The PDK used here is ASAP7 with modified .lib files: the timing, capacitance and power values were changed, while the .lef, .gds and wire RC files are unchanged. All results below are for the modified .lib, and differ from what the original PDK gives.

## config.mk

```make
export PLATFORM = asap7
export DESIGN_NAME = btn_debounce
export DESIGN_NICKNAME = d
export VERILOG_FILES = /design/src/rtl/btn_debounce.sv
export SDC_FILE = /design/constraint.sdc
export NUM_CORES = 1
export LEC_CHECK = 0
export BC_NLDM_LIB_FILES = /design/modified/asap7sc7p5t_AO_RVT_FF_nldm_211120.lib /design/modified/asap7sc7p5t_INVBUF_RVT_FF_nldm_220122.lib /design/modified/asap7sc7p5t_OA_RVT_FF_nldm_211120.lib /design/modified/asap7sc7p5t_SIMPLE_RVT_FF_nldm_211120.lib /design/modified/asap7sc7p5t_SEQ_RVT_FF_nldm_220123.lib
export BUFFER_PORTS_ARGS = -buffer_cell BUFx2_ASAP7_75t_R
export CAP_MARGIN = 20
export CORE_AREA = 0.5 0.5 10.4 11.6
export CORNER = BC
export CTS_BUF_LIST = BUFx16f_ASAP7_75t_R
export CTS_CLUSTER_DIAMETER = 30
export DETAILED_ROUTE_END_ITERATION = 7
export DIE_AREA = 0 0 10.9 12.1
export PLACE_DENSITY = 0.68
export SLEW_MARGIN = 20
export SYNTH_ARGS = -nofsm -noshare
export SYNTH_HDL_FRONTEND = slang
export SYNTH_SLANG_ARGS = --single-unit
```

## constraint.sdc

```tcl
# times in ps, capacitances in fF
create_clock -name clk -period 305 [get_ports clk]
set_clock_uncertainty 20 [all_clocks]
set_input_delay 30.5 -clock clk [delete_from_list [all_inputs] [get_ports clk]]
set_output_delay 30.5 -clock clk [all_outputs]
set_load 5 [all_outputs]
```

## src/rtl/btn_debounce.sv

```systemverilog
// ---------------------------------------------------------------------------
// btn_debounce
//
// Debounces N_BTN asynchronous push-button inputs and presents a single
// priority-selected channel. The highest-index pressed channel wins. Each
// press produces a one-cycle pulse, and auto-repeat pulses can optionally
// follow while the button stays held.
//
// Parameters
//   N_BTN       : number of button channels (1..16)
//   DB_CYCLES   : consecutive differing cycles needed to flip a debounced bit
//   REPEAT_EN   : 1 enables auto-repeat pulses while a button is held
//   HOLD_CYCLES : cycles from a press pulse to the first repeat pulse
//   RPT_CYCLES  : cycles between subsequent repeat pulses
//
// Ports
//   clk         : system clock, rising edge
//   rst_n       : asynchronous active-low reset
//   btn_i       : raw asynchronous active-high button levels
//   btn_level_o : debounced, priority-selected level (one-hot or zero)
//   btn_press_o : one-cycle press/repeat pulse on the selected channel
//   btn_any_o   : high when any channel's debounced state is pressed
// ---------------------------------------------------------------------------
module btn_debounce #(
  parameter int unsigned N_BTN       = 4,
  parameter int unsigned DB_CYCLES   = 20000,
  parameter int unsigned REPEAT_EN   = 0,
  parameter int unsigned HOLD_CYCLES = 500000,
  parameter int unsigned RPT_CYCLES  = 100000
) (
  input  logic             clk,
  input  logic             rst_n,
  input  logic [N_BTN-1:0] btn_i,
  output logic [N_BTN-1:0] btn_level_o,
  output logic [N_BTN-1:0] btn_press_o,
  output logic             btn_any_o
);

  localparam int unsigned DB_CNT_W = $clog2(DB_CYCLES + 1);
  localparam int unsigned RPT_MAX  = (HOLD_CYCLES > RPT_CYCLES) ? HOLD_CYCLES : RPT_CYCLES;
  localparam int unsigned RC_W     = $clog2(RPT_MAX);

  localparam logic [DB_CNT_W-1:0] DB_LAST   = DB_CNT_W'(DB_CYCLES - 1);
  localparam logic [RC_W-1:0]     HOLD_LAST = RC_W'(HOLD_CYCLES - 1);
  localparam logic [RC_W-1:0]     RPT_LAST  = RC_W'(RPT_CYCLES - 1);

  typedef enum logic [1:0] {
    ST_IDLE,
    ST_HOLD,
    ST_REPEAT
  } rpt_state_e;

  // Two-flop synchroniser
  logic [N_BTN-1:0] sync1_q;
  logic [N_BTN-1:0] sync2_q;

  always_ff @(posedge clk or negedge rst_n) begin
    if (!rst_n) begin
      sync1_q <= '0;
      sync2_q <= '0;
    end else begin
      sync1_q <= btn_i;
      sync2_q <= sync1_q;
    end
  end

  // Per-channel debounce: state flips once the synced input has disagreed
  // with it for DB_CYCLES consecutive cycles.
  logic [N_BTN-1:0]               db_state_q;
  logic [N_BTN-1:0][DB_CNT_W-1:0] db_cnt_q;

  always_ff @(posedge clk or negedge rst_n) begin
    if (!rst_n) begin
      db_state_q <= '0;
      db_cnt_q   <= '0;
    end else begin
      for (int unsigned i = 0; i < N_BTN; i++) begin
        if (sync2_q[i] == db_state_q[i]) begin
          db_cnt_q[i] <= '0;
        end else if (db_cnt_q[i] == DB_LAST) begin
          db_state_q[i] <= ~db_state_q[i];
          db_cnt_q[i]   <= '0;
        end else begin
          db_cnt_q[i] <= db_cnt_q[i] + 1'b1;
        end
      end
    end
  end

  // Priority select: ascending scan so the highest set index wins.
  logic [N_BTN-1:0] level;

  always_comb begin
    level = '0;
    for (int unsigned i = 0; i < N_BTN; i++) begin
      if (db_state_q[i]) begin
        level    = '0;
        level[i] = 1'b1;
      end
    end
  end

  // Previous selected level, used for edge detection and FSM restart.
  logic [N_BTN-1:0] level_q;

  always_ff @(posedge clk or negedge rst_n) begin
    if (!rst_n) begin
      level_q <= '0;
    end else begin
      level_q <= level;
    end
  end

  logic level_changed;
  assign level_changed = (level != level_q);

  // Auto-repeat FSM
  rpt_state_e       state_q, state_d;
  logic [RC_W-1:0]  rcnt_q,  rcnt_d;
  logic             rpt_fire;

  always_ff @(posedge clk or negedge rst_n) begin
    if (!rst_n) begin
      state_q <= ST_IDLE;
      rcnt_q  <= '0;
    end else begin
      state_q <= state_d;
      rcnt_q  <= rcnt_d;
    end
  end

  always_comb begin
    state_d  = state_q;
    rcnt_d   = rcnt_q + 1'b1;
    rpt_fire = 1'b0;

    case (state_q)
      ST_IDLE: begin
        rcnt_d = '0;
      end
      ST_HOLD: begin
        if (rcnt_q == HOLD_LAST) begin
          rpt_fire = 1'b1;
          state_d  = ST_REPEAT;
          rcnt_d   = '0;
        end
      end
      ST_REPEAT: begin
        if (rcnt_q == RPT_LAST) begin
          rpt_fire = 1'b1;
          rcnt_d   = '0;
        end
      end
      default: begin
        state_d = ST_IDLE;
        rcnt_d  = '0;
      end
    endcase

    // A selection change restarts timing; the FSM state is stale this
    // cycle, so any repeat decision it would make is dropped.
    if (level_changed) begin
      state_d  = (|level) ? ST_HOLD : ST_IDLE;
      rcnt_d   = '0;
      rpt_fire = 1'b0;
    end

    if (REPEAT_EN == 0) begin
      state_d  = ST_IDLE;
      rcnt_d   = '0;
      rpt_fire = 1'b0;
    end
  end

  // level is one-hot or zero, so either term yields at most one set bit.
  always_comb begin
    btn_press_o = '0;
    if (level_changed) begin
      btn_press_o = level & ~level_q;
    end else if (rpt_fire) begin
      btn_press_o = level;
    end
  end

  assign btn_level_o = level;
  assign btn_any_o   = |db_state_q;

endmodule

```

## asap7_excerpts/config.mk

```make
# Excerpt of asap7/config.mk
# The design's config.mk overrides what is set with ?=.
export DONT_USE_CELLS          = *x1p*_ASAP7* *xp*_ASAP7*
export DONT_USE_CELLS          += SDF* ICG*
export IO_PLACER_H             ?= M4
export IO_PLACER_V             ?= M5
export MIN_ROUTING_LAYER       ?= M2
export MIN_CLK_ROUTING_LAYER   ?= M4
export MAX_ROUTING_LAYER       ?= M7
```

## asap7_excerpts/tech.lef

```lef
# Excerpt of asap7/lef/asap7_tech_1x_201209.lef
LAYER M2
  TYPE ROUTING ;
  DIRECTION HORIZONTAL ;
  WIDTH 0.018 ;
  PITCH 0.045 0.036 ;
END M2
LAYER M3
  TYPE ROUTING ;
  DIRECTION VERTICAL ;
  PITCH 0.036 ;
  WIDTH 0.018 ;
END M3
LAYER M4
  TYPE ROUTING ;
  DIRECTION HORIZONTAL ;
  PITCH 0.048 ;
  WIDTH 0.024 ;
END M4
LAYER M5
  TYPE ROUTING ;
  DIRECTION VERTICAL ;
  PITCH 0.048 ;
  WIDTH 0.024 ;
END M5
LAYER M6
  TYPE ROUTING ;
  DIRECTION HORIZONTAL ;
  PITCH 0.064 ;
  WIDTH 0.032 ;
END M6
LAYER M7
  TYPE ROUTING ;
  DIRECTION VERTICAL ;
  PITCH 0.064 ;
  WIDTH 0.032 ;
  TYPE ROUTING ;
  DIRECTION VERTICAL ;
END M7
# Excerpt of asap7/lef/asap7sc7p5t_28_R_1x_220121a.lef
SITE asap7sc7p5t
  CLASS CORE ;
  SIZE 0.054 BY 0.270 ;
END asap7sc7p5t
```

## asap7_excerpts/setRC.tcl

```tcl
# Excerpt of asap7/setRC.tcl
# kohm/um and fF/um, for estimates until the routed wires are extracted.
set_layer_rc -layer M2 -resistance 4.62311E-02 -capacitance 1.84542E-01
set_layer_rc -layer M3 -resistance 3.63251E-02 -capacitance 1.53955E-01
set_layer_rc -layer M4 -resistance 2.03083E-02 -capacitance 1.89434E-01
set_layer_rc -layer M5 -resistance 1.93005E-02 -capacitance 1.71593E-01
set_layer_rc -layer M6 -resistance 1.18619E-02 -capacitance 1.76146E-01
set_layer_rc -layer M7 -resistance 1.25311E-02 -capacitance 1.47030E-01
set_wire_rc -signal -resistance 3.23151E-02 -capacitance 1.73323E-01
set_wire_rc -clock -resistance 5.13971E-02 -capacitance 1.44549E-01
```

## asap7_excerpts/modified/cells.lib

```liberty
/* Modified .lib (not the original ASAP7 values) */
/* An excerpt, not the whole library; the values are the modified ones that the flow read. It holds,
   for a selection of cell families, the type with the most instances after synthesis of run 1. Some
   cells of the worst setup path after synthesis of run 1 are included. Delay tables are given for
   some arcs of that path, cut to the rows and columns near its slews and loads. The other tables
   are samples, cut to their first index points. Units and nominal conditions, the same in each
   file, are given once. Other cells, attributes and tables are omitted. */
/* /design/modified/asap7sc7p5t_AO_RVT_FF_nldm_211120.lib (modified) */
library (asap7sc7p5t_AO_RVT_FF_nldm_211120) {
  delay_model : table_lookup;
  capacitive_load_unit (1,ff);
  leakage_power_unit : "1pW";
  time_unit : "1ps";
  voltage_unit : "1V";
  input_threshold_pct_fall : 50;
  input_threshold_pct_rise : 50;
  nom_voltage : 0.77;
  output_threshold_pct_fall : 50;
  output_threshold_pct_rise : 50;
  slew_lower_threshold_pct_fall : 10;
  slew_lower_threshold_pct_rise : 10;
  slew_upper_threshold_pct_fall : 90;
  slew_upper_threshold_pct_rise : 90;
  lu_table_template (delay_template_7x7_x1) {
    variable_1 : input_net_transition;
    variable_2 : total_output_net_capacitance;
  }
  cell (AOI21x1_ASAP7_75t_R) {
    area : 0.11664;
    leakage_power () {
      value : 104.222;
    }
    pin (Y) {
      direction : output;
      function : "(!A1 * !B) + (!A2 * !B)";
      timing () {
        related_pin : "A1";
        timing_sense : negative_unate;
        timing_type : combinational;
        cell_rise (delay_template_7x7_x1) {
          index_1 ("5, 10");
          index_2 ("0.36, 0.72, 1.44");
          values ( \
            "6.50527, 7.63476, 9.78684", \
            "7.5301, 8.78575, 10.9751" \
          );
        }
      }
    }
    pin (A1) {
      direction : input;
      capacitance : 1.56214;
    }
    pin (A2) {
      direction : input;
      capacitance : 1.37311;
    }
    pin (B) {
      direction : input;
      capacitance : 1.56444;
    }
  }
}
/* /design/modified/asap7sc7p5t_INVBUF_RVT_FF_nldm_220122.lib (modified) */
library (asap7sc7p5t_INVBUF_RVT_FF_nldm_211120) {
  lu_table_template (delay_template_7x7_x1) {
    variable_1 : input_net_transition;
    variable_2 : total_output_net_capacitance;
  }
  cell (BUFx2_ASAP7_75t_R) {
    area : 0.0729;
    leakage_power () {
      value : 73.9318;
    }
    pin (Y) {
      direction : output;
      function : "A";
    }
    pin (A) {
      direction : input;
      capacitance : 0.611665;
    }
  }
  cell (BUFx3_ASAP7_75t_R) {
    area : 0.08748;
    pin (Y) {
      direction : output;
      function : "A";
      timing () {
        related_pin : "A";
        timing_sense : positive_unate;
        timing_type : combinational;
        cell_fall (delay_template_7x7_x1) {
          index_1 ("10, 20, 40");
          index_2 ("5.76, 11.52, 23.04");
          values ( \
            "19.5592, 24.7428, 34.5599", \
            "22.8917, 28.0891, 37.8983", \
            "28.1109, 33.4106, 43.2663" \
          );
        }
      }
    }
    pin (A) {
      direction : input;
      capacitance : 0.735124;
    }
  }
  cell (INVx1_ASAP7_75t_R) {
    area : 0.04374;
    leakage_power () {
      value : 39.1394;
    }
    pin (Y) {
      direction : output;
      function : "!A";
      timing () {
        related_pin : "A";
        timing_sense : negative_unate;
        timing_type : combinational;
        cell_rise (delay_template_7x7_x1) {
          index_1 ("5, 10, 20");
          index_2 ("0.72, 1.44");
          values ( \
            "4.53029, 6.25288", \
            "5.8195, 7.71972", \
            "7.64398, 10.168" \
          );
        }
      }
    }
    pin (A) {
      direction : input;
      capacitance : 0.799948;
    }
  }
}
/* /design/modified/asap7sc7p5t_OA_RVT_FF_nldm_211120.lib (modified) */
library (asap7sc7p5t_OA_RVT_FF_nldm_211120) {
  lu_table_template (delay_template_7x7_x1) {
    variable_1 : input_net_transition;
    variable_2 : total_output_net_capacitance;
  }
  power_lut_template (power_template_7x7_x1) {
    variable_1 : input_transition_time;
    variable_2 : total_output_net_capacitance;
  }
  cell (OAI21x1_ASAP7_75t_R) {
    area : 0.11664;
    leakage_power () {
      value : 128.204;
    }
    pin (Y) {
      direction : output;
      function : "(!A1 * !A2) + (!B)";
      timing () {
        related_pin : "A1";
        timing_sense : negative_unate;
        timing_type : combinational;
        cell_rise (delay_template_7x7_x1) {
          index_1 ("5, 10");
          index_2 ("0.72, 1.44");
          values ( \
            "6.70921, 8.39524", \
            "8.03398, 9.69355" \
          );
        }
      }
      internal_power () {
        related_pin : "B";
        when : "(!A1 * A2)";
        rise_power (power_template_7x7_x1) {
          index_1 ("5, 10");
          index_2 ("0.72, 1.44, 2.88");
          values ( \
            "0.295898, 0.30162, 0.309578", \
            "0.289044, 0.292496, 0.299791" \
          );
        }
      }
    }
    pin (A1) {
      direction : input;
      capacitance : 1.75968;
    }
    pin (A2) {
      direction : input;
      capacitance : 1.53207;
    }
    pin (B) {
      direction : input;
      capacitance : 1.95802;
    }
  }
}
/* /design/modified/asap7sc7p5t_SIMPLE_RVT_FF_nldm_211120.lib (modified) */
library (asap7sc7p5t_SIMPLE_RVT_FF_nldm_250407) {
  lu_table_template (delay_template_7x7) {
    variable_1 : input_net_transition;
    variable_2 : total_output_net_capacitance;
  }
  power_lut_template (power_template_7x7) {
    variable_1 : input_transition_time;
    variable_2 : total_output_net_capacitance;
  }
  cell (AND2x2_ASAP7_75t_R) {
    area : 0.08748;
    pin (Y) {
      direction : output;
      function : "(A * B)";
      timing () {
        related_pin : "B";
        timing_sense : positive_unate;
        timing_type : combinational;
        cell_rise (delay_template_7x7) {
          index_1 ("5, 10, 20");
          index_2 ("1.44, 2.88");
          values ( \
            "11.9331, 13.9925", \
            "13.1261, 15.1765", \
            "15.3127, 17.362" \
          );
        }
      }
    }
    pin (A) {
      direction : input;
      capacitance : 0.689943;
    }
    pin (B) {
      direction : input;
      capacitance : 0.703953;
    }
  }
  cell (AND3x1_ASAP7_75t_R) {
    area : 0.08748;
    cell_leakage_power : 82.5373;
    leakage_power () {
      value : 82.5373;
    }
    pin (Y) {
      direction : output;
      function : "(A * B * C)";
      internal_power () {
        related_pin : "C";
        rise_power (power_template_7x7) {
          index_1 ("5, 10");
          index_2 ("0.72, 1.44, 2.88");
          values ( \
            "0.257109, 0.264091, 0.272516", \
            "0.249527, 0.256434, 0.264886" \
          );
        }
      }
    }
    pin (A) {
      direction : input;
      capacitance : 0.797053;
    }
    pin (B) {
      direction : input;
      capacitance : 0.747185;
    }
    pin (C) {
      direction : input;
      capacitance : 0.787409;
    }
  }
  cell (NAND2x1_ASAP7_75t_R) {
    area : 0.08748;
    cell_leakage_power : 62.7996;
    leakage_power () {
      value : 62.7996;
    }
    pin (Y) {
      direction : output;
      function : "(!A) + (!B)";
      timing () {
        related_pin : "A";
        timing_sense : negative_unate;
        timing_type : combinational;
        cell_rise (delay_template_7x7) {
          index_1 ("5, 10");
          index_2 ("0.72, 1.44");
          values ( \
            "10.2365, 12.8795", \
            "12.4001, 15.0588" \
          );
        }
      }
    }
    pin (A) {
      direction : input;
      capacitance : 1.07898;
    }
    pin (B) {
      direction : input;
      capacitance : 1.08055;
    }
  }
  cell (NOR2x1_ASAP7_75t_R) {
    area : 0.08748;
    cell_leakage_power : 48.6253;
    leakage_power () {
      value : 48.6253;
    }
    pin (Y) {
      direction : output;
      function : "(!A * !B)";
      timing () {
        related_pin : "A";
        timing_sense : negative_unate;
        timing_type : combinational;
        cell_rise (delay_template_7x7) {
          index_1 ("5, 10");
          index_2 ("0.72, 1.44");
          values ( \
            "7.48223, 9.5654", \
            "8.8262, 10.9759" \
          );
        }
      }
    }
    pin (A) {
      direction : input;
      capacitance : 1.03497;
    }
    pin (B) {
      direction : input;
      capacitance : 1.04898;
    }
  }
  cell (OR3x1_ASAP7_75t_R) {
    area : 0.08748;
    cell_leakage_power : 56.7892;
    leakage_power () {
      value : 56.7892;
    }
    pin (Y) {
      direction : output;
      function : "(A) + (B) + (C)";
    }
    pin (A) {
      direction : input;
      capacitance : 0.875951;
    }
    pin (B) {
      direction : input;
      capacitance : 0.821671;
    }
    pin (C) {
      direction : input;
      capacitance : 0.865999;
    }
  }
  cell (OR4x1_ASAP7_75t_R) {
    area : 0.10206;
    pin (Y) {
      direction : output;
      function : "(A) + (B) + (C) + (D)";
      timing () {
        related_pin : "C";
        timing_sense : positive_unate;
        timing_type : combinational;
        cell_fall (delay_template_7x7) {
          index_1 ("10, 20");
          index_2 ("0.72, 1.44, 2.88");
          values ( \
            "32.3805, 35.9669, 41.854", \
            "34.5892, 38.1711, 44.0586" \
          );
        }
      }
    }
    pin (A) {
      direction : input;
      capacitance : 0.880286;
    }
    pin (B) {
      direction : input;
      capacitance : 0.822284;
    }
    pin (C) {
      direction : input;
      capacitance : 0.820528;
    }
    pin (D) {
      direction : input;
      capacitance : 0.844794;
    }
  }
  cell (OR5x1_ASAP7_75t_R) {
    area : 0.11664;
    pin (Y) {
      direction : output;
      function : "(A) + (B) + (C) + (D) + (E)";
      timing () {
        related_pin : "E";
        timing_sense : positive_unate;
        timing_type : combinational;
        cell_fall (delay_template_7x7) {
          index_1 ("40, 80");
          index_2 ("0.72, 1.44");
          values ( \
            "45.22, 49.2006", \
            "48.9829, 53.0877" \
          );
        }
      }
    }
    pin (A) {
      direction : input;
      capacitance : 0.760236;
    }
    pin (B) {
      direction : input;
      capacitance : 0.700121;
    }
    pin (C) {
      direction : input;
      capacitance : 0.697435;
    }
    pin (D) {
      direction : input;
      capacitance : 0.697979;
    }
    pin (E) {
      direction : input;
      capacitance : 0.75261;
    }
  }
  cell (TIEHIx1_ASAP7_75t_R) {
    area : 0.04374;
    cell_leakage_power : 1.37511;
    leakage_power () {
      value : 1.37511;
    }
    pin (H) {
      direction : output;
      function : "1";
    }
  }
  cell (XOR2x2_ASAP7_75t_R) {
    area : 0.16038;
    cell_leakage_power : 190.841;
    leakage_power () {
      value : 190.841;
    }
    pin (Y) {
      direction : output;
      function : "(A * !B) + (!A * B)";
      timing () {
        related_pin : "B";
        timing_sense : non_unate;
        timing_type : combinational;
        cell_rise (delay_template_7x7) {
          index_1 ("5, 10, 20");
          index_2 ("1.44, 2.88");
          values ( \
            "21.6182, 24.0008", \
            "23.1068, 25.4962", \
            "25.8006, 28.1879" \
          );
        }
      }
    }
    pin (A) {
      direction : input;
      capacitance : 0.985868;
    }
    pin (B) {
      direction : input;
      capacitance : 1.07092;
    }
  }
}
/* /design/modified/asap7sc7p5t_SEQ_RVT_FF_nldm_220123.lib (modified) */
library (asap7sc7p5t_SEQ_RVT_FF_nldm_220123) {
  lu_table_template (delay_template_7x7) {
    variable_1 : input_net_transition;
    variable_2 : total_output_net_capacitance;
  }
  power_lut_template (passive_power_template_7x1) {
    variable_1 : input_transition_time;
  }
  cell (DFFASRHQNx1_ASAP7_75t_R) {
    area : 0.37908;
    leakage_power () {
      value : 198.298;
    }
    pin (QN) {
      direction : output;
      function : "IQN";
      timing () {
        related_pin : "CLK";
        timing_sense : non_unate;
        timing_type : rising_edge;
        cell_fall (delay_template_7x7) {
          index_1 ("5, 10, 20");
          index_2 ("2.88, 5.76");
          values ( \
            "57.0431, 68.7957", \
            "58.9193, 70.6684", \
            "62.3409, 74.0906" \
          );
        }
      }
    }
    pin (CLK) {
      direction : input;
      capacitance : 0.578625;
      internal_power () {
        when : "(!D * !RESETN * !SETN * !QN)";
        rise_power (passive_power_template_7x1) {
          index_1 ("5, 10, 20");
          values ( \
            "0.357915, 0.352736, 0.34772" \
          );
        }
      }
    }
    pin (D) {
      direction : input;
      capacitance : 0.716943;
    }
    pin (RESETN) {
      direction : input;
      capacitance : 0.923345;
    }
    pin (SETN) {
      direction : input;
      capacitance : 1.33913;
    }
    ff (IQN,IQNN) {
      clear : "!SETN";
      clocked_on : "CLK";
      next_state : "!D";
      preset : "!RESETN";
    }
  }
}
```

The following results are with the modified .lib, not the original.
=== The excerpt's cells in the synthesized netlist of run 1 ===
{| class="wikitable"
|+ Instances and area
! cell !! number !! area of all instances (um^2)
|-
| DFFASRHQNx1 || 76 || 28.810
|-
| AND3x1 || 33 || 2.887
|-
| NAND2x1 || 29 || 2.537
|-
| OAI21x1 || 23 || 2.683
|-
| AND2x2 || 20 || 1.750
|-
| OR3x1 || 20 || 1.750
|-
| INVx1 || 17 || 0.744
|-
| XOR2x2 || 13 || 2.085
|-
| OR4x1 || 13 || 1.327
|-
| BUFx2 || 13 || 0.948
|-
| AOI21x1 || 5 || 0.583
|-
| OR5x1 || 5 || 0.583
|-
| BUFx3 || 4 || 0.350
|-
| NOR2x1 || 4 || 0.350
|-
| TIEHIx1 || 1 || 0.044
|-
| types not in the excerpt (10) || 45 || 4.986
|-
| total || 321 || 52.415
|}

=== Cell delays on the worst setup path before layout of run 1 ===
Ideal clock, no wire load.

* Path kind: reg2reg
* Clock arrival at the launching flip-flop: 0.0 ps

{| class="wikitable"
|+ Arcs
! cell !! timing arc !! edges !! slew at the input (ps) !! load (fF) !! cell delay (ps)
|-
| DFFASRHQNx1 || CLK to QN || rise to fall || 0.0 || 4.89 || 63.4
|-
| OR5x1 || E to Y || fall to fall || 44.4 || 0.74 || 45.7
|-
| BUFx3 || A to Y || fall to fall || 14.7 || 7.28 || 22.5
|-
| OR4x1 || C to Y || fall to fall || 16.5 || 0.74 || 33.9
|-
| BUFx3 || A to Y || fall to fall || 12.5 || 8.24 || 22.6
|-
| XOR2x2 || B to Y || fall to rise || 18.1 || 0.70 || 24.1
|-
| AND2x2 || B to Y || rise to rise || 6.7 || 0.72 || 11.3
|}

* Arrival: 223.5 ps
* Data required time: 267.3 ps
* Setup slack: 43.8 ps

The following results are with the modified .lib, not the original.
==> impl_results.md, run 1 <==
- Outcome: complete, no violations
- Crit. End Element: flip-flop
- Fill count: 578
- Initial DRC count: ~140
- Final hold viol count: 0
- Final min period: approximately 270 ps
- Ports: 15
- Final setup fails: 0
- Width of the die: 10.9 um
- Routed via count: 3289
- Final HPWL DP: roughly 570 um
- Number of global-route vias before repair: ~3000
- P_leak: around 30 nW
- PnR worst setup slack: between 30 and 40 ps
- Post-CTS setup buffer count: 0
- Post-synthesis cell count: 321
- Hold buffers post-CTS: 15
- Max Cap Violations: 0
- DRC viols: 0
- Post-route ant nets: 0
- Synthesized area: between 50 and 60 sq um
- Layout cell share with drive strength beyond 1: 0.297
- Worst slew margin: 0.768
- Starting Density: 0.494
- Design area: between 60 and 70 sq um
- Die Y: approximately 12 um
- Netlist cell types: 25
- Final Cycle Share: 0.892
- Critical Path AT: approximately 280 ps
- CTS HTree Levels: 3
- P&R area growth vs syn: 20.9%
- Worst vdd ir: approximately 4500 uV
- Gr ovfl total: 0
- Pwr per Cell Area: approximately 11000 nW/um^2
- Placeable Area: between 100 and 150 sq um
- Root Buffer: BUFx16f
- Syn. warnings: 1
- CTS tree: done
- TNS Setup: 0 ps
- Total track usage: 0.0811
- Fraction of registers with async set or reset after synthesis: 1.00
- Post-synthesis register bit count: 76
- Compound-cell area share of the yosys netlist: 0.0979
- Clk network pwr share: 0.579
- Internal Power: between 0.0005 and 0.0006 W
- Post-synth top cells: DFFASRHQNx1 (76), AND3x1 (33), NAND2x1 (29)
- Post-synthesis adder-cell area fraction: 0
- Pin count of the biggest net entering global routing: 35
- Placed Area: between 50 and 60 sq um
- Number of core rows: 40
- Top Layer Used: M5
- Top-count cell post-synth: DFFASRHQNx1
- Port Buf Inserts: 14
- DRT M2 WL: between 300 and 400 um
- Worst-Skew Late Latency: roughly 42 ps
- Die area: 132 sq um
- Combinational power share: 0.071
- TritonCTS Buffers: 9
- Clock-pin slew on the worst setup and hold paths: 10 ps
- Post-synthesis simple-gate area fraction: 0.261
- Register share of total power: 0.350
- WL M3: approximately 430 um
- Largest cells by area after synthesis: DFFASRHQNx1 (55%), AND3x1 (5.5%), OAI21x1 (5.1%)
- Critical path type: flip-flop to flip-flop
- Yosys top cell by area: DFFASRHQNx1
- Switching share of total power: 0.304
- DP Worst Slack: 36.6 ps
- CP required: a little over 300 ps
- Hold Crit Class: input pin to flip-flop
- R2R setup slack: 33 ps
- Mapped Avg Cell Area: around 0.16 sq um
- Routed WL: 807 um
- Switching pwr: roughly 0.00022 W
- Slew @ Worst Pin: ~74 ps
- First-pass GRT wire length: approximately 1400 um
- CTS Sinks: 76
- Peak fanout along the critical path: 8
- Post-synthesis xor/xnor area fraction: 0.0490
- Seq/Total Area, Yosys: 0.550
- Drt first pass iters: 4
- # resized after CTS: 0
- Worst setup SP type: flip-flop
- Clock buffer depth: 2
- Slew Viols, Final: 0
- RSZ-0062 raised after global routing: no
- Ant diodes: 0
- Top cell type's share of synthesized area: 0.550
- RePlAce Congestion: 0.560
- Main combinational cell family by area after synthesis: simple AND/OR/NAND/NOR gates
- Final net count: ~440
- Wirelength per Cell: between 1.5 and 2 um
- DR WL M4: between 40 and 50 um
- Fmax: 3680 MHz
- Post-synth top flop: DFFASRHQNx1
- DR vias/cell: between 6 and 7
## path summary, 6_finish.rpt
check / from / end / depth (start not counted)
worst max-delay path: db_cnt_q[1] / db_cnt_q[10] / 4
worst min-delay path: btn_i[0] / sync1_q[0] / 4
worst max register to register: db_cnt_q[1] / db_cnt_q[10] / 4
worst min register to register: sync1_q[1] / sync2_q[1] / 1
max in group asynchronous: rst_n / db_cnt_q[49] / 4
min in group asynchronous: rst_n / db_cnt_q[43] / 4
## cells in the final DEF (no fill, tap or decap)
master       Yosys  layout
AND2x2          20      20
OR2x2            9       9
OR3x4            2       2
BUFx2           13      29
OR5x1            5       5
TIEHIx1          1      76
OA21x2           8       8
AND4x1           2       2
BUFx6f           1       1
INVx1           17      20
AND3x2           3       3
XOR2x2          13      13
DFFASRHQNx1     76      76
OR4x1           13      13
OA211x2          9       9
OR2x4            1       1
INVx2            0       1
XNOR2x2          3       3
BUFx3            4      11
BUFx16f          0      10
INVx3            0       2
NAND2x1         29      29
OR4x2            7       7
AND3x1          33      33
OR3x1           20      20
AOI21x1          5       5
OAI21x1         23      23
NOR2x1           4       4
## power groups by stage
stage,clock network [W],registers [W],logic [W]
2_1_floorplan,0,0.000259,0.0000296
3_3_place_gp,0,0.000257,0.0000470
3_5_place_dp,0,0.000257,0.0000476
4_1_cts,0.000421,0.000252,0.0000512
5_1_grt,0.000433,0.000252,0.0000547
6_report,0.000417,0.000252,0.0000514
## flip-flops by register name (all words and copies together) (netlist names)
name and cells:
db_state_q 4, sync2_q 4, level_q 4, sync1_q 4
db_cnt_q 60
## metrics by stage
| stage | utilization | instances | total power [W] | hold WS (ps) |
|---|---|---|---|---|
| final | 0.597 | 515 | 0.000721 | 6.19 |
| after global routing | 0.597 | 515 | 0.000740 | 5.17 |
| after detailed placement | 0.553 | 484 | 0.000304 | 10.6 |
| after global placement | 0.553 | 484 | 0.000304 | 10.5 |
| after CTS | 0.597 | 515 | 0.000724 | 4.33 |
| after floorplan | - | 396 | 0.000289 | -10.1 |
## logic make-up after synthesis
family | count (synthesis)
xor+xnor | 16
simple gates | 148
buf+inv | 35
other cells | 1
compound gates | 45
flops | 76
## layer usage
layer / vias to the layer above / GRT usage
M7: - / 0
M6: 0 / 0
M5: 0 / 0.0281
M4: 19 / 0.0199
M3: 127 / 0.163
M2: 1900 / 0.189
M1: 1243 / -
## worst max-delay path, stage by stage (launching register included)
cell	delay, ps
DFFASRHQNx1	66
OR5x1	72
OR3x1	54
XOR2x2	29
AND2x2	11
## area by class of cell
cell class                      count  area, sq um  area share
Sequential cell                    76         28.8       0.455
Inverter                           17        0.744      0.0117
Clock buffer                       10         3.21      0.0506
Tie cell                           76         3.32      0.0525
Timing Repair Buffer               41         3.22      0.0509
Multi-Input combinational cell    209         21.4       0.337
Tap cell                           80         2.33      0.0368
Clock inverter                      6        0.335     0.00529
Note: power is estimated with default switching activity, not from simulation.
==> run 2, diff against run 1 <==
--- a/config.mk
+++ b/config.mk
@@ -8,13 +8,13 @@
 export BC_NLDM_LIB_FILES = /design/modified/asap7sc7p5t_AO_RVT_FF_nldm_211120.lib /design/modified/asap7sc7p5t_INVBUF_RVT_FF_nldm_220122.lib /design/modified/asap7sc7p5t_OA_RVT_FF_nldm_211120.lib /design/modified/asap7sc7p5t_SIMPLE_RVT_FF_nldm_211120.lib /design/modified/asap7sc7p5t_SEQ_RVT_FF_nldm_220123.lib
 export BUFFER_PORTS_ARGS = -buffer_cell BUFx2_ASAP7_75t_R
 export CAP_MARGIN = 20
-export CORE_AREA = 0.5 0.5 10.4 11.6
+export CORE_AREA = 1 1 10.4 11.5
 export CORNER = BC
 export CTS_BUF_LIST = BUFx16f_ASAP7_75t_R
 export CTS_CLUSTER_DIAMETER = 30
 export DETAILED_ROUTE_END_ITERATION = 7
-export DIE_AREA = 0 0 10.9 12.1
-export PLACE_DENSITY = 0.68
+export DIE_AREA = 0 0 11.4 12.5
+export PLACE_DENSITY = 0.74
 export SLEW_MARGIN = 20
 export SYNTH_ARGS = -nofsm -noshare
 export SYNTH_HDL_FRONTEND = slang
The following results are with the modified .lib, not the original.
==> run 2 against run 1 <==
Compared with the run above: total power decreased by 5.0%; clock power decreased by 8.6%; maximum frequency decreased by 2.9%; critical path type unchanged.
==> impl_results.md, run 2 (synthesis gave the netlist of run 1 again) <==
- Final setup fails: 0 (unchanged)
- Die area: 143 sq um (was 132 sq um)
- Gr ovfl total: 0 (unchanged)
- Hold Crit Class: input pin to flip-flop (unchanged)
- Width of the die: 11.4 um (was 10.9 um)
- Die Y: 12.5 um (was 12.1 um)
- Clock buffer depth: 2 (unchanged)
- Fill count: 501 (was 578)
- Total track usage: 0.0744 (was 0.0811)
- Starting Density: 0.547 (was 0.494)
- Combinational power share: 0.074 (was 0.071)
- Port Buf Inserts: 14 (unchanged)
- P&R area growth vs syn: 19.6% (was 20.9%)
- Largest register FFs: 60 (unchanged)
- Pwr per Cell Area: 10900 nW/um^2 (was 11400 nW/um^2)
- Drt first pass iters: 3 (was 4)
- R2R setup slack: 25 ps (was 33 ps)
- Number of core rows: 38 (was 40)
- Number of global-route vias before repair: 3089 (was 3048)
- Hold Slack: 6.77 ps (was 6.19 ps)
- Switching share of total power: 0.304 (about the same)
- Worst setup SP type: flip-flop (unchanged)
- CTS HTree Levels: 3 (unchanged)
- Ant diodes: 0 (unchanged)
- Post-CTS setup buffer count: 0 (unchanged)
- Most flops, register: db_cnt_q (unchanged)
- Most frequent cells in the layout: DFFASRHQNx1 (76), TIEHIx1 (76), AND3x1 (33), NAND2x1 (29), BUFx2 (29) (unchanged)
- Number of cells on the worst reg-to-reg path: 4 (unchanged)
- Peak fanout along the critical path: 10 (was 8)
- Outcome: complete, no violations (unchanged)
- Design area: 62.7 sq um (was 63.4 sq um)
- RSZ-0062 raised after global routing: no (unchanged)
- Placed Area: 58.4 sq um (was 58.7 sq um)
- TritonCTS Buffers: 9 (unchanged)
- Highest-delay cell along the critical path: OR5x1 (unchanged)
- Final hold viol count: 0 (unchanged)
- Initial DRC count: 121 (was 135)
- Clock-pin slew on the worst setup and hold paths: 9 ps (was 10 ps)
- Crit path cell chain: OR5x1 -> OR4x2 -> OR3x1 -> AND3x2 (was OR5x1 -> OR3x1 -> XOR2x2 -> AND2x2)
- DRC viols: 0 (unchanged)
- Layout cell share with drive strength beyond 1: 0.289 (was 0.297)
- Worst r2r src: db_cnt_q[47] (was db_cnt_q[1])
- Worst path top cell family by delay: simple AND/OR/NAND/NOR gates (unchanged)
- Slew Viols, Final: 0 (unchanged)
- Internal Power: 0.000477 W (was 0.000501 W)
- CP bufs+invs: 0 (unchanged)
- CTS tree: done (unchanged)
- DR vias/cell: 6.42 (was 6.39)
- Critical Path AT: 296 ps (was 275 ps)
- Worst Hold Depth: 4 (unchanged)
- Placeable Area: 95.8 sq um (was 106 sq um)
- Root Buffer: BUFx16f (unchanged)
- Slowest stage delay, CP: 80 ps (was 72 ps)
- Hold endpoint: sync1_q[0] (unchanged)
- Clk network pwr share: 0.557 (was 0.579)
- Routed via count: 3262 (was 3289)
- Final HPWL DP: 555 um (was 570 um)
- Final min period: 280 ps (was 272 ps)
- TNS Setup: 0 ps (unchanged)
- Max Cap Violations: 0 (unchanged)
- Crit. End Element: flip-flop (unchanged)
- Final Cycle Share: 0.919 (was 0.892)
- R2R Path End: db_cnt_q[59] (was db_cnt_q[10])
- CP required: 321 ps (was 308 ps)
- CTS Sinks: 76 (unchanged)
- Worst-Skew Late Latency: 42 ps (about the same)
- Slew @ Worst Pin: 105 ps (was 74.4 ps)
- Worst slew margin: 0.671 (was 0.768)
- P_leak: 29.8 nW (was 30.4 nW)
- Ports: 15 (unchanged)
- # resized after CTS: 0 (unchanged)
- Wirelength per Cell: 1.59 um (was 1.57 um)
- Switching pwr: 0.000208 W (was 0.000219 W)
- Register share of total power: 0.369 (was 0.350)
- First-pass GRT wire length: 1370 um (was 1390 um)
- Hold_sp: btn_i[0] (unchanged)
- Routed WL: 809 um (was 807 um)
- Worst vdd ir: 4750 uV (was 4540 uV)
- Post-route ant nets: 0 (unchanged)
- RePlAce Congestion: 0.533 (was 0.560)
- Final net count: 434 (was 436)
- Fmax: 3570 MHz (was 3680 MHz)
- Critical path type: flip-flop to flip-flop (unchanged)
- Pin count of the biggest net entering global routing: 32 (was 35)
## run 2: cell count changes in the layout (fill, tap and decap cells not counted), sizes merged
| cell | before | now |
|---|---|---|
| BUF | 51 | 48 |
## run 2: worst max-delay path by stage
stage                             from      endpoint  slack, ps  cells past startpoint
after floorplan           db_cnt_q[30]  db_cnt_q[40]         44                      6
after global placement    db_cnt_q[47]  db_cnt_q[59]         32                      4
after detailed placement  db_cnt_q[47]  db_cnt_q[59]         29                      4
after CTS                 db_cnt_q[47]  db_cnt_q[59]         27                      4
after global routing      db_cnt_q[47]  db_cnt_q[59]         21                      4
final                     db_cnt_q[47]  db_cnt_q[59]         25                      4
## run 2: stage by stage
step | instances | total power [W] | util | setup WS, ps
floorplan | 396 | 0.000289 | - | 43.8
global placement | 478 | 0.000303 | 0.610 | 32.0
CTS | 508 | 0.000688 | 0.654 | 27.1
global route | 508 | 0.000702 | 0.654 | 21.0
detailed placement | 478 | 0.000304 | 0.610 | 29.0
finish | 508 | 0.000685 | 0.654 | 24.8
## run 2: tightest hold or removal path, stage by stage
cell   delay [ps]
BUFx2          11
BUFx2          13
BUFx2          13
BUFx2          13
## run 2: final cells by class
cell class / instances / area (sq um) / area share
sequential: 76 / 28.8 / 0.460
clock inverter: 6 / 0.292 / 0.00465
timing repair buffer: 39 / 3.05 / 0.0486
tap: 76 / 2.22 / 0.0353
tie: 76 / 3.32 / 0.0530
multi-input combinational: 209 / 21.4 / 0.341
clock buffer: 9 / 2.89 / 0.0460
inverter: 17 / 0.744 / 0.0119
## run 2: what timing repair did
item                       CTS  global route
hold buffers                15             0
setup endpoints to repair    0             0
hold endpoints to repair    33             0
## run 2: power groups by stage
stage | Combinational (W) | Sequential (W) | Clock [W]
4_1_cts | 0.0000506 | 0.000253 | 0.000385
5_1_grt | 0.0000538 | 0.000253 | 0.000396
3_3_place_gp | 0.0000466 | 0.000257 | 0
6_report | 0.0000509 | 0.000253 | 0.000381
3_5_place_dp | 0.0000470 | 0.000257 | 0
2_1_floorplan | 0.0000296 | 0.000259 | 0
## run 2: per-layer routing
metal | routed length (um) | vias up | track usage
M1 | - | 1238 | -
M2 | 290 | 1851 | 0.155
M3 | 431 | 157 | 0.161
M4 | 67 | 16 | 0.0174
M5 | 20 | 0 | 0.0305
M6 | 0 | 0 | 0
M7 | 0 | - | 0
==> run 3, diff against run 2 <==
--- a/config.mk
+++ b/config.mk
@@ -15,6 +15,7 @@
 export DETAILED_ROUTE_END_ITERATION = 7
 export DIE_AREA = 0 0 11.4 12.5
 export PLACE_DENSITY = 0.74
+export RECOVER_POWER = 25
 export SLEW_MARGIN = 20
 export SYNTH_ARGS = -nofsm -noshare
 export SYNTH_HDL_FRONTEND = slang
The following results are with the modified .lib, not the original.
==> run 3 against run 2 <==
Compared with the run above: non-clock buffer count unchanged; global-route usage unchanged; sequential power is essentially flat; largest cell class unchanged.
==> impl_results.md, run 3 (synthesis gave the netlist of run 1 again) <==
- Outcome: complete, no violations (unchanged)
- Final hold viol count: 0 (unchanged)
- Final net count: 434 (unchanged)
- Fmax: 3570 MHz (unchanged)
- Slowest stage delay, CP: 80 ps (about the same)
- Worst-Skew Late Latency: 42 ps (about the same)
- Design area: 62.7 sq um (about the same)
- Post-CTS setup buffer count: 0 (unchanged)
- Routed via count: 3262 (unchanged)
- Most flops, register: db_cnt_q (unchanged)
- Critical path type: flip-flop to flip-flop (unchanged)
- Highest-delay cell along the critical path: OR5x1 (unchanged)
- Die area: 143 sq um (unchanged)
- Layout cell share with drive strength beyond 1: 0.289 (unchanged)
- First-pass GRT wire length: 1370 um (unchanged)
- Crit. End Element: flip-flop (unchanged)
- RSZ-0062 raised after global routing: no (unchanged)
- Initial DRC count: 121 (unchanged)
- Final Cycle Share: 0.919 (unchanged)
- Routed WL: 809 um (unchanged)
- Width of the die: 11.4 um (unchanged)
- Hold buffers post-CTS: 15 (unchanged)
- CP required: 321 ps (about the same)
- Number of global-route vias before repair: 3089 (unchanged)
- Placeable Area: 95.8 sq um (unchanged)
- # resized after CTS: 0 (unchanged)
- Die Y: 12.5 um (unchanged)
- Post-route ant nets: 0 (unchanged)
- DR vias/cell: 6.42 (unchanged)
- Total design power: 0.000685 W (about the same)
- RePlAce Congestion: 0.533 (unchanged)
- Root Buffer: BUFx16f (unchanged)
- Peak fanout along the critical path: 10 (unchanged)
- Port Buf Inserts: 14 (unchanged)
- Largest register FFs: 60 (unchanged)
- Clock buffer depth: 2 (unchanged)
- Placed cells: 478 (unchanged)
- Worst setup SP type: flip-flop (unchanged)
- Worst vdd ir: 4750 uV (about the same)
- Pwr per Cell Area: 10900 nW/um^2 (about the same)
- Placed Area: 58.4 sq um (unchanged)
- Most frequent cells in the layout: DFFASRHQNx1 (76), TIEHIx1 (76), AND3x1 (33), BUFx2 (30), NAND2x1 (29) (was DFFASRHQNx1 (76), TIEHIx1 (76), AND3x1 (33), NAND2x1 (29), BUFx2 (29))
- Total track usage: 0.0744 (unchanged)
- Final min period: 280 ps (unchanged)
- CTS tree: done (unchanged)
- CTS HTree Levels: 3 (unchanged)
- TritonCTS Buffers: 9 (unchanged)
- CP bufs+invs: 0 (unchanged)
- CTS Sinks: 76 (unchanged)
- Worst path top cell family by delay: simple AND/OR/NAND/NOR gates (unchanged)
- Number of core rows: 38 (unchanged)
- Final setup fails: 0 (unchanged)
- Hold Crit Class: input pin to flip-flop (unchanged)
- Slew Viols, Final: 0 (unchanged)
- P_leak: 29.8 nW (about the same)
- TNS Setup: 0 ps (unchanged)
- Crit path cell chain: OR5x1 -> OR4x2 -> OR3x1 -> AND3x2 (unchanged)
- Wirelength per Cell: 1.59 um (unchanged)
- P&R area growth vs syn: 19.6% (about the same)
- Fin cells: 508 (unchanged)
- Ant diodes: 0 (unchanged)
- Fill count: 502 (was 501)
- Critical Path AT: 296 ps (about the same)
- Starting Density: 0.547 (unchanged)
- Pin count of the biggest net entering global routing: 32 (unchanged)
- Gr ovfl total: 0 (unchanged)
- Clock-pin slew on the worst setup and hold paths: 9 ps (about the same)
- Ports: 15 (unchanged)
- Max Cap Violations: 0 (unchanged)
- DRC viols: 0 (unchanged)
- Worst slew margin: 0.672 (was 0.671)
- Drt first pass iters: 3 (unchanged)
- R2R setup slack: 25 ps (about the same)
- Final Util: 0.654 (about the same)
- Final HPWL DP: 555 um (unchanged)
- Slew @ Worst Pin: 105 ps (about the same)
run 3: changes by cell type in the layout (fill, tap and decap cells not counted):
cell,delta
BUFx2,+1
BUFx3,-1
run 3: final cells by class:
class / instances / area (sq um) / share of cell area
inverter: 17 / 0.744 / 0.0119
tap: 76 / 2.22 / 0.0354
tie: 76 / 3.32 / 0.0530
clock inverter: 6 / 0.292 / 0.00465
sequential: 76 / 28.8 / 0.460
clock buffer: 9 / 2.89 / 0.0461
timing repair buffer: 39 / 3.03 / 0.0484
multi-input combinational: 209 / 21.4 / 0.341
run 3: through the flow:
step           worst slack [ps]  hold slack, ps
3_5_place_dp               29.0            10.6
5_1_grt                    21.0            5.90
2_1_floorplan              43.8           -10.1
3_3_place_gp               32.0            10.6
6_report                   24.8            6.77
4_1_cts                    27.1            3.62
run 3: per-layer routing:
| metal | wire (um) | track usage | up-vias |
|---|---|---|---|
| M2 | 290 | 0.155 | 1851 |
| M6 | 0 | 0 | 0 |
| M1 | - | - | 1238 |
| M7 | 0 | 0 | - |
| M4 | 67 | 0.0174 | 16 |
| M5 | 20 | 0.0305 | 0 |
| M3 | 431 | 0.161 | 157 |
run 3: worst paths after layout:
| check | startpoint | to | cells after the start |
|---|---|---|---|
| worst max-delay path | db_cnt_q[47] | db_cnt_q[59] | 4 |
| worst min-delay path | btn_i[0] | sync1_q[0] | 4 |
| worst max register to register | db_cnt_q[47] | db_cnt_q[59] | 4 |
| worst min register to register | sync1_q[1] | sync2_q[1] | 1 |
| max in group asynchronous | rst_n | db_cnt_q[47] | 4 |
| min in group asynchronous | rst_n | sync1_q[2] | 3 |
run 3: where the power goes:
| group | switching [W] | total, W | internal, W |
|---|---|---|---|
| Clock | 0.000167 | 0.000381 | 0.000214 |
| Combinational | 0.0000338 | 0.0000508 | 0.0000170 |
| Sequential | 0.00000688 | 0.000253 | 0.000246 |
| Total | 0.000208 | 0.000685 | 0.000477 |
run 3: tightest hold or removal path, cell delays in order:
cell and delay [ps]:
BUFx2 11, BUFx2 13, BUFx2 13, BUFx2 13
